## src/rtl/device_bus_bridge.sv

```systemverilog
// Device-segment load/store bridge: one outstanding valid/ready bus transaction at a time,
// with store-over-load arbitration, load kill and a response timeout.
module device_bus_bridge #(
    parameter int unsigned     XLEN           = 32,
    parameter int unsigned     TIMEOUT_CYCLES = 255,
    parameter logic [XLEN-1:0] ERR_RDATA      = 32'hFFFF_FFFF
) (
    input  logic              clk,
    input  logic              rst,
    input  logic              load_access_stall,
    input  logic              load_req,
    input  logic              load_kill,
    input  logic [XLEN-1:0]   load_addr,
    input  logic              store_req,
    input  logic [XLEN-1:0]   store_addr,
    input  logic [XLEN/8-1:0] store_byte_enable,
    input  logic [XLEN-1:0]   store_data,
    output logic              load_hit,
    output logic              load_miss,
    output logic              load_data_ready,
    output logic [XLEN-1:0]   load_data,
    output logic              store_finished,
    output logic              bus_req_valid,
    input  logic              bus_req_ready,
    output logic              bus_req_we,
    output logic [XLEN-1:0]   bus_req_addr,
    output logic [XLEN/8-1:0] bus_req_be,
    output logic [XLEN-1:0]   bus_req_wdata,
    input  logic              bus_resp_valid,
    input  logic [XLEN-1:0]   bus_resp_rdata,
    output logic              err_sticky
);

    localparam int unsigned BeW  = XLEN / 8;
    localparam int unsigned CntW = $clog2(TIMEOUT_CYCLES + 1);

    typedef enum logic [2:0] {
        StIdle, StLdReq, StLdWait, StLdDone, StStReq, StStWait, StStDone
    } state_e;

    state_e            state_q, state_d;
    logic [XLEN-1:2]   addr_q, addr_d;
    logic [BeW-1:0]    be_q, be_d;
    logic [XLEN-1:0]   wdata_q, wdata_d;
    logic [CntW-1:0]   cnt_q, cnt_d;
    logic              killed_q, killed_d;
    logic [XLEN-1:0]   load_data_q, load_data_d;
    logic              err_q, err_d;
    logic [CntW-1:0]   cnt_inc;
    logic              in_wait;
    logic              timeout;

    // Stall is informational only; low address bits are dropped on the bus.
    logic [4:0] unused_bits;
    assign unused_bits = {load_access_stall, load_addr[1:0], store_addr[1:0]};

    assign in_wait = (state_q == StLdWait) || (state_q == StStWait);
    assign cnt_inc = cnt_q + 1'b1;
    // A response in the limit cycle wins over the timeout.
    assign timeout = in_wait && !bus_resp_valid && (cnt_inc == CntW'(TIMEOUT_CYCLES));

    always_ff @(posedge clk) begin
        if (rst) begin
            state_q <= StIdle;
        end else begin
            state_q <= state_d;
        end
    end

    always_comb begin
        state_d = state_q;
        unique case (state_q)
            StIdle: begin
                if (store_req) begin
                    state_d = StStReq;
                end else if (load_req && !load_kill) begin
                    state_d = StLdReq;
                end
            end
            StLdReq:  if (bus_req_ready) state_d = StLdWait;
            StLdWait: if (bus_resp_valid || timeout) state_d = StLdDone;
            StLdDone: state_d = StIdle;
            StStReq:  if (bus_req_ready) state_d = StStWait;
            StStWait: if (bus_resp_valid || timeout) state_d = StStDone;
            StStDone: state_d = StIdle;
            default:  state_d = StIdle;
        endcase
    end

    always_comb begin
        load_miss       = 1'b0;
        load_data_ready = 1'b0;
        store_finished  = 1'b0;
        bus_req_valid   = 1'b0;
        bus_req_we      = 1'b0;
        bus_req_addr    = '0;
        bus_req_be      = '0;
        bus_req_wdata   = '0;
        unique case (state_q)
            StIdle:   load_miss = load_req && !load_kill;
            StLdReq: begin
                load_miss     = !killed_q;
                bus_req_valid = 1'b1;
                bus_req_addr  = {addr_q, 2'b00};
                bus_req_be    = '1;
            end
            StLdWait: load_miss = !killed_q;
            StLdDone: load_data_ready = !killed_q;
            StStReq: begin
                bus_req_valid = 1'b1;
                bus_req_we    = 1'b1;
                bus_req_addr  = {addr_q, 2'b00};
                bus_req_be    = be_q;
                bus_req_wdata = wdata_q;
            end
            StStDone: store_finished = 1'b1;
            default: ;
        endcase
    end

    always_comb begin
        addr_d      = addr_q;
        be_d        = be_q;
        wdata_d     = wdata_q;
        killed_d    = killed_q;
        load_data_d = load_data_q;
        err_d       = err_q;
        cnt_d       = in_wait ? cnt_inc : '0;

        if (state_q == StIdle) begin
            if (store_req) begin
                addr_d  = store_addr[XLEN-1:2];
                be_d    = store_byte_enable;
                wdata_d = store_data;
            end else if (load_req && !load_kill) begin
                addr_d = load_addr[XLEN-1:2];
            end
        end

        if (((state_q == StLdReq) || (state_q == StLdWait)) && load_kill) begin
            killed_d = 1'b1;
        end

        // A killed load still drains its bus transaction but never updates load_data.
        if ((state_q == StLdWait) && !killed_d) begin
            if (bus_resp_valid) begin
                load_data_d = bus_resp_rdata;
            end else if (timeout) begin
                load_data_d = ERR_RDATA;
            end
        end

        if (timeout) begin
            err_d = 1'b1;
        end

        if (state_d == StIdle) begin
            killed_d = 1'b0;
        end
    end

    always_ff @(posedge clk) begin
        if (rst) begin
            addr_q      <= '0;
            be_q        <= '0;
            wdata_q     <= '0;
            cnt_q       <= '0;
            killed_q    <= 1'b0;
            load_data_q <= '0;
            err_q       <= 1'b0;
        end else begin
            addr_q      <= addr_d;
            be_q        <= be_d;
            wdata_q     <= wdata_d;
            cnt_q       <= cnt_d;
            killed_q    <= killed_d;
            load_data_q <= load_data_d;
            err_q       <= err_d;
        end
    end

    assign load_hit   = 1'b0;
    assign load_data  = load_data_q;
    assign err_sticky = err_q;

endmodule

```

## config.mk

```make
export PLATFORM = ihp-sg13g2
export DESIGN_NAME = device_bus_bridge
export DESIGN_NICKNAME = d
export VERILOG_FILES = /design/src/rtl/device_bus_bridge.sv
export SDC_FILE = /design/constraint.sdc
export NUM_CORES = 1
export LEC_CHECK = 0
export BUFFER_PORTS_ARGS = -buffer_cell sg13g2_buf_4
export CAP_MARGIN = 30
export CORE_MARGIN = 24
export CORE_UTILIZATION = 39
export DETAILED_ROUTE_END_ITERATION = 7
export HOLD_SLACK_MARGIN = 0.1
export PLACE_DENSITY = 0.67
export SLEW_MARGIN = 20
export SYNTH_ARGS = -nofsm -noshare
export SYNTH_HDL_FRONTEND = slang
export SYNTH_SLANG_ARGS = --single-unit
```

## constraint.sdc

```tcl
create_clock -name clk -period 2.5 [get_ports clk]
set_input_delay 0.5 -clock clk [delete_from_list [all_inputs] [get_ports clk]]
set_output_delay 0.5 -clock clk [all_outputs]
set_load 0.02 [all_outputs]
```

=== Word level (Yosys, flattened, before mapping) ===
Cells that the tools add are included.

* Flip-flop bits (word level): 111
* Output and inout port bits: 107
* Word-level logic and storage cells: 60

* Add/subtract/negate cells: 1
* Equal/unequal tests: 7
* Muxes and demuxes: 20
* Bitwise operators: 1
* Reductions and logical operators: 23

{| class="wikitable"
|+ Operator list
! kind !! count
|-
| $mux W32 || 4
|-
| $mux W30 || 2
|-
| $mux W3 || 6
|-
| $pmux W3 S5 || 1
|-
| $eq A3 B3 Y1 const B || 3
|-
| $add A8 B1 Y8 const B || 1
|-
| $eq A8 B8 Y1 const B || 1
|-
| $pmux W4 S2 || 1
|-
| $reduce_or A2 Y1 || 4
|-
| $eq A3 B2 Y1 const B || 2
|-
| $logic_not A3 Y1 || 2
|-
| $reduce_and A2 Y1 || 3
|-
| $logic_and A1 B1 Y1 || 5
|-
| $mux W1 || 5
|-
| $logic_not A1 Y1 || 4
|-
| $reduce_bool A2 Y1 || 2
|-
| $eq A3 B1 Y1 const B || 1
|-
| $logic_or A1 B1 Y1 || 3
|-
| $pmux W1 S2 || 1
|-
| $not A1 Y1 || 1
|}

=== Longest topological paths before layout ===
* Depth after elaboration: 9
* Gate-level depth with buffers: 8
* Depth with buffers taken out: 4

=== Least setup slack after synthesis ===
OpenSTA, ideal clock, no wires.

* Kind: input to output
* Start: in load_req
* End: out load_miss
* Data arrival time: 0.958 ns
* Data required time: 2.000 ns
* Setup slack: 1.042 ns
* Cell stages on the path: 3
* Path through: nor2b_1 nand2_1 a221oi_1

* Longest elaborated chain between the ends: 2

{| class="wikitable"
|+ Ends and longest elaborated chain
! item !! RTL line !! source
|-
| start: declaration || 11 || <nowiki>input logic load_req,</nowiki>
|-
| $logic_and A1 B1 Y1 || 100 || <nowiki>StIdle: load_miss = load_req && !load_kill;</nowiki>
|-
| $pmux W1 S2 || 99 || <nowiki>unique case (state_q)</nowiki>
|-
| end: declaration || 19 || <nowiki>output logic load_miss,</nowiki>
|}

Every way passes these cells.

=== Worst setup path after layout ===
* Start: reg state_q[2]
* End: out bus_req_addr[27]

* Longest elaborated chain between the ends: 3
* Elaborated cells between the ends (all ways): 4

{| class="wikitable"
|+ Ends and longest elaborated chain
! item !! RTL line !! source
|-
| start: declaration || 41 || <nowiki>state_e state_q, state_d;</nowiki>
|-
| start signal: assignment || 64 || <nowiki>state_q <= StIdle;</nowiki>
|-
| start signal: assignment || 66 || <nowiki>state_q <= state_d;</nowiki>
|-
| $eq A3 B1 Y1 or $eq A3 B3 Y1 (tied branches) || 99 ||
|-
| $reduce_or A2 Y1 (no source line) * || - ||
|-
| $mux W32 * || 99 ||
|-
| end: declaration || 26 || <nowiki>output logic [XLEN-1:0] bus_req_addr,</nowiki>
|}

Mark *: on every way between the ends. The rest lies on a longest branch, timed or not.

==> impl_metrics.py <==
metrics = {
    "clock_tree": {
        "h-tree-depth": 4,
        "clk_latency_ns": 0.30,
        "cts_sinks": 111,
        "ctsResizeCount": 0,
        "cts.root.buffer_cell": "sg13g2_buf_8",
        "clk_path_buf_depth": 2,
        "post_cts.repair.setup_buffers": 0,
        "holdBufCountCts": 0,
        "clock_tree_from_tritoncts": "done",
        "cts_inserted_buffers": 17,
        "worst_setup_hold_path_clk_slew_ns": 0.03,
    },
    "yosys": {
        "number_of_synthesized_register_bits": 111,
        "yosysWarnings": 1,
        "post_synthesis_instance_total": 724,
        "fraction_of_the_yosys_area_taken_by_sequential_cells_pct": 44.7,
        "synth_cell_type_count": 36,
        "syn-mean-instance-area_um2": 16.8,
        "syn-cell-area_um2": 12200,
    },
    "floorplanning": {
        "die_ar_um2": 50500,
        "dieHeight_um": 225,
        "floorplan.core_area_um2": 30700,
        "ios": 247,
        "std_cell_rows": 46,
        "tap-cell-count": 0,
        "fp.dieW_um": 225,
        "start_util_pct": 39.6,
    },
    "sta": {
        "timing.clock.skew_ns": 0.00459,
        "period_needed_ns": 2.04,
        "setup_viol": 0,
        "final_hold_vio_count": 0,
        "post_route_fraction_of_the_period_consumed_by_the_critical_path_pct": 81.5,
        "pin_slew_with_the_least_headroom_to_its_limit_ns": 0.476,
        "final_max_slew_viol_count": 0,
        "fin_tns_setup_ns": 0,
        "setup_repair_after_global_routing_missed_its_margin": "false",
        "worst_hold_slack_ns": 0.293,
        "maxClockFrequency_ghz": 0.491,
        "slew_headroom_pct": 81.0,
        "drv_fanout": 1,
    },
    "power_and_ir_drop": {
        "p_sw_share_pct": 21.2,
        "power.static_leakage_nw": 1000,
        "clock_power_share_pct": 28.6,
        "vdd_ir_drop_max_uv": 7060,
        "share_seq_of_total_power_pct": 52.7,
        "power.switching_mw": 1.09,
        "internal_power_mw": 4.03,
        "pwr-share-comb_pct": 18.7,
        "total_power_per_unit_cell_area_nw_per_um2": 309,
    },
    "critical_path": {
        "crit_path_cell_trace": "nor2b_2, inv_1, a21oi_2, buf_1, buf_1, and2_1, buf_4",
        "cpMaxStageDelayCell": "sg13g2_dfrbpq_1",
        "required_ns": 2.00,
        "rrSetupSlack_ns": 0.76,
        "worstSetupEndpointType": "primary output",
        "timing.critical_path.slowest_cell_delay_ns": 0.24,
        "cp_max_fo": 8,
        "worst-path-stages": 7,
        "crit_buf_inv": 4,
        "critical_path.top_delay_family": "buffers and inverters",
        "worst_path_most_repeated_cell": "sg13g2_buf_1",
        "ff2ff_path_depth": 6,
        "worstSetupPathType": "flip-flop to primary output",
        "cp_data_arrival_time_ns": 1.54,
        "critical_path.startpoint_type": "flip-flop",
    },
    "layout": {
        "nNetsFinal": 1243,
        "mostFrequentLayoutCell": "sg13g2_buf_4",
        "area_growth_syn_to_layout_pct": 35.9,
        "filler_cell_count": 1742,
        "diodes": 0,
        "drive_gt1_share_pct": 31.0,
        "final_core_utilization_pct": 53.9,
        "layout.cells.most_common_list": "sg13g2_buf_4 (238), sg13g2_dfrbpq_1 (111), sg13g2_tiehi (111)",
        "final-instance-count-excl-fill": 1102,
    },
    "run_status": {
        "failed_checks": "fanout limit",
        "outcome": "complete, but fails checks",
    },
    "routing": {
        "routed_wire_length_per_instance_um": 25.9,
        "route.top_layer_used": "Metal4",
        "detail_route.drc_violations": 0,
        "ant_nets": 0,
        "wl_metal4_um": 255,
        "metal2_length_um": 15600,
        "post_drt_via_cell_ratio": 5.04,
        "metal3WireLength_um": 12700,
        "drt-pass1-iter-count": 4,
        "drt_iter0_drc": 192,
        "postRouteWirelength_um": 28500,
        "via_count": 5554,
    },
    "grt": {
        "grt_util_all_layers_pct": 7.57,
        "grt_overflow": 0,
        "grt_max_degree": 17,
        "vias_in_the_first_global_route": 6192,
        "grt_pass1_wl_um": 43500,
        "grt_antenna_before_repair": 0,
    },
    "job": {
        "cap_viol_max_count": 0,
    },
    "placement": {
        "portBuffers": 238,
        "weighted_congestion_at_the_end_of_routability_driven_global_placement": 0.566,
        "place.detailed.hpwl_um": 23900,
        "dpl.cell_count": 1084,
    },
    "worst_hold_path": {
        "hold_wc_path_type": "flip-flop to flip-flop",
        "hold_path_depth": 2,
    },
}
logic make-up after synthesis:
group           Yosys count  synth area share, %
simple gates            406                 31.2
flops                   111                 44.7
mux                      32                 4.78
compound gates           89                 7.90
buf+inv                  76                 10.4
xor+xnor                  8                0.954
other cells               2                0.119
worst reg2reg max path, stage by stage, from the launching register on:
cell and delay, ns:
sg13g2_dfrbpq_1 0.25, sg13g2_buf_1 0.19, sg13g2_nor2b_2 0.27, sg13g2_nand3_1 0.47, sg13g2_buf_1 0.30, sg13g2_nor2_2 0.10
sg13g2_nor4_2 0.05
state kept, by name, summed over array words and instances, names as in the netlist:
signal,flops
state_q,3
be_q,4
cnt_q,8
load_data,32
wdata_q,32
addr_q,30
err_sticky,1
killed_q,1
power groups by stage:
stage	registers (mW)	logic [mW]	clock network, mW
5_1_grt	2.71	1.07	1.56
2_1_floorplan	2.71	0.708	0
4_1_cts	2.70	0.972	1.51
3_3_place_gp	2.72	0.963	0
6_report	2.70	0.957	1.46
3_5_place_dp	2.72	0.968	0
per-layer routing:
metal | global-route usage [%] | up-vias
Metal1 | - | 3108
Metal2 | 18.8 | 2409
Metal3 | 12.2 | 37
Metal4 | 0 | 0
Metal5 | 0 | -
worst paths after layout:
path / from / to
max reg2reg: state_q[1] / load_data[17]
min: wdata_q[12] / wdata_q[12]
min reg2reg: wdata_q[12] / wdata_q[12]
max: state_q[2] / bus_req_addr[27]
layout make-up:
| cell class | count | area, µm² | area share [%] |
|---|---|---|---|
| tie | 114 | 827 | 5.00 |
| clock inverter | 1 | 5.44 | 0.0329 |
| clock buffer | 17 | 749 | 4.53 |
| sequential | 111 | 5440 | 32.9 |
| inverter | 8 | 43.5 | 0.263 |
| timing repair buffer | 316 | 4030 | 24.3 |
| multi-input combinational | 535 | 5460 | 33.0 |
per-stage QoR:
step | total power [mW] | cell area (µm²) | setup WS (ns)
6_report | 5.12 | 16500 | 0.462
5_1_grt | 5.34 | 16500 | 0.265
4_1_cts | 5.18 | 16500 | 0.406
3_5_place_dp | 3.69 | 15800 | 0.595
3_3_place_gp | 3.68 | 15800 | 0.635
2_1_floorplan | 3.41 | 13000 | 1.04
synthesized netlist by cell type (all sizes together):
cell | count | area (µm²)
nor2 | 131 | 1030
dfrbpq | 111 | 5440
nand2 | 83 | 602
a21oi | 79 | 864
buf | 68 | 1220
and2 | 66 | 599
nor3 | 39 | 376
or2 | 33 | 299
mux2 | 32 | 582
nor4 | 30 | 642
inv | 8 | 43.5
o21ai | 8 | 72.6
nor2b | 6 | 61.7
xor2 | 6 | 87.1
nand2b | 5 | 45.4
nand4 | 5 | 54.4
nand3 | 4 | 36.3
xnor2 | 2 | 29.0
a221oi | 1 | 14.5
a22oi | 1 | 10.8
and4 | 1 | 14.5
nand3b | 1 | 12.7
or3 | 1 | 12.7
or4 | 1 | 14.5
tiehi | 1 | 7.26
tielo | 1 | 7.26
Note: power is estimated with default switching activity, not from simulation.
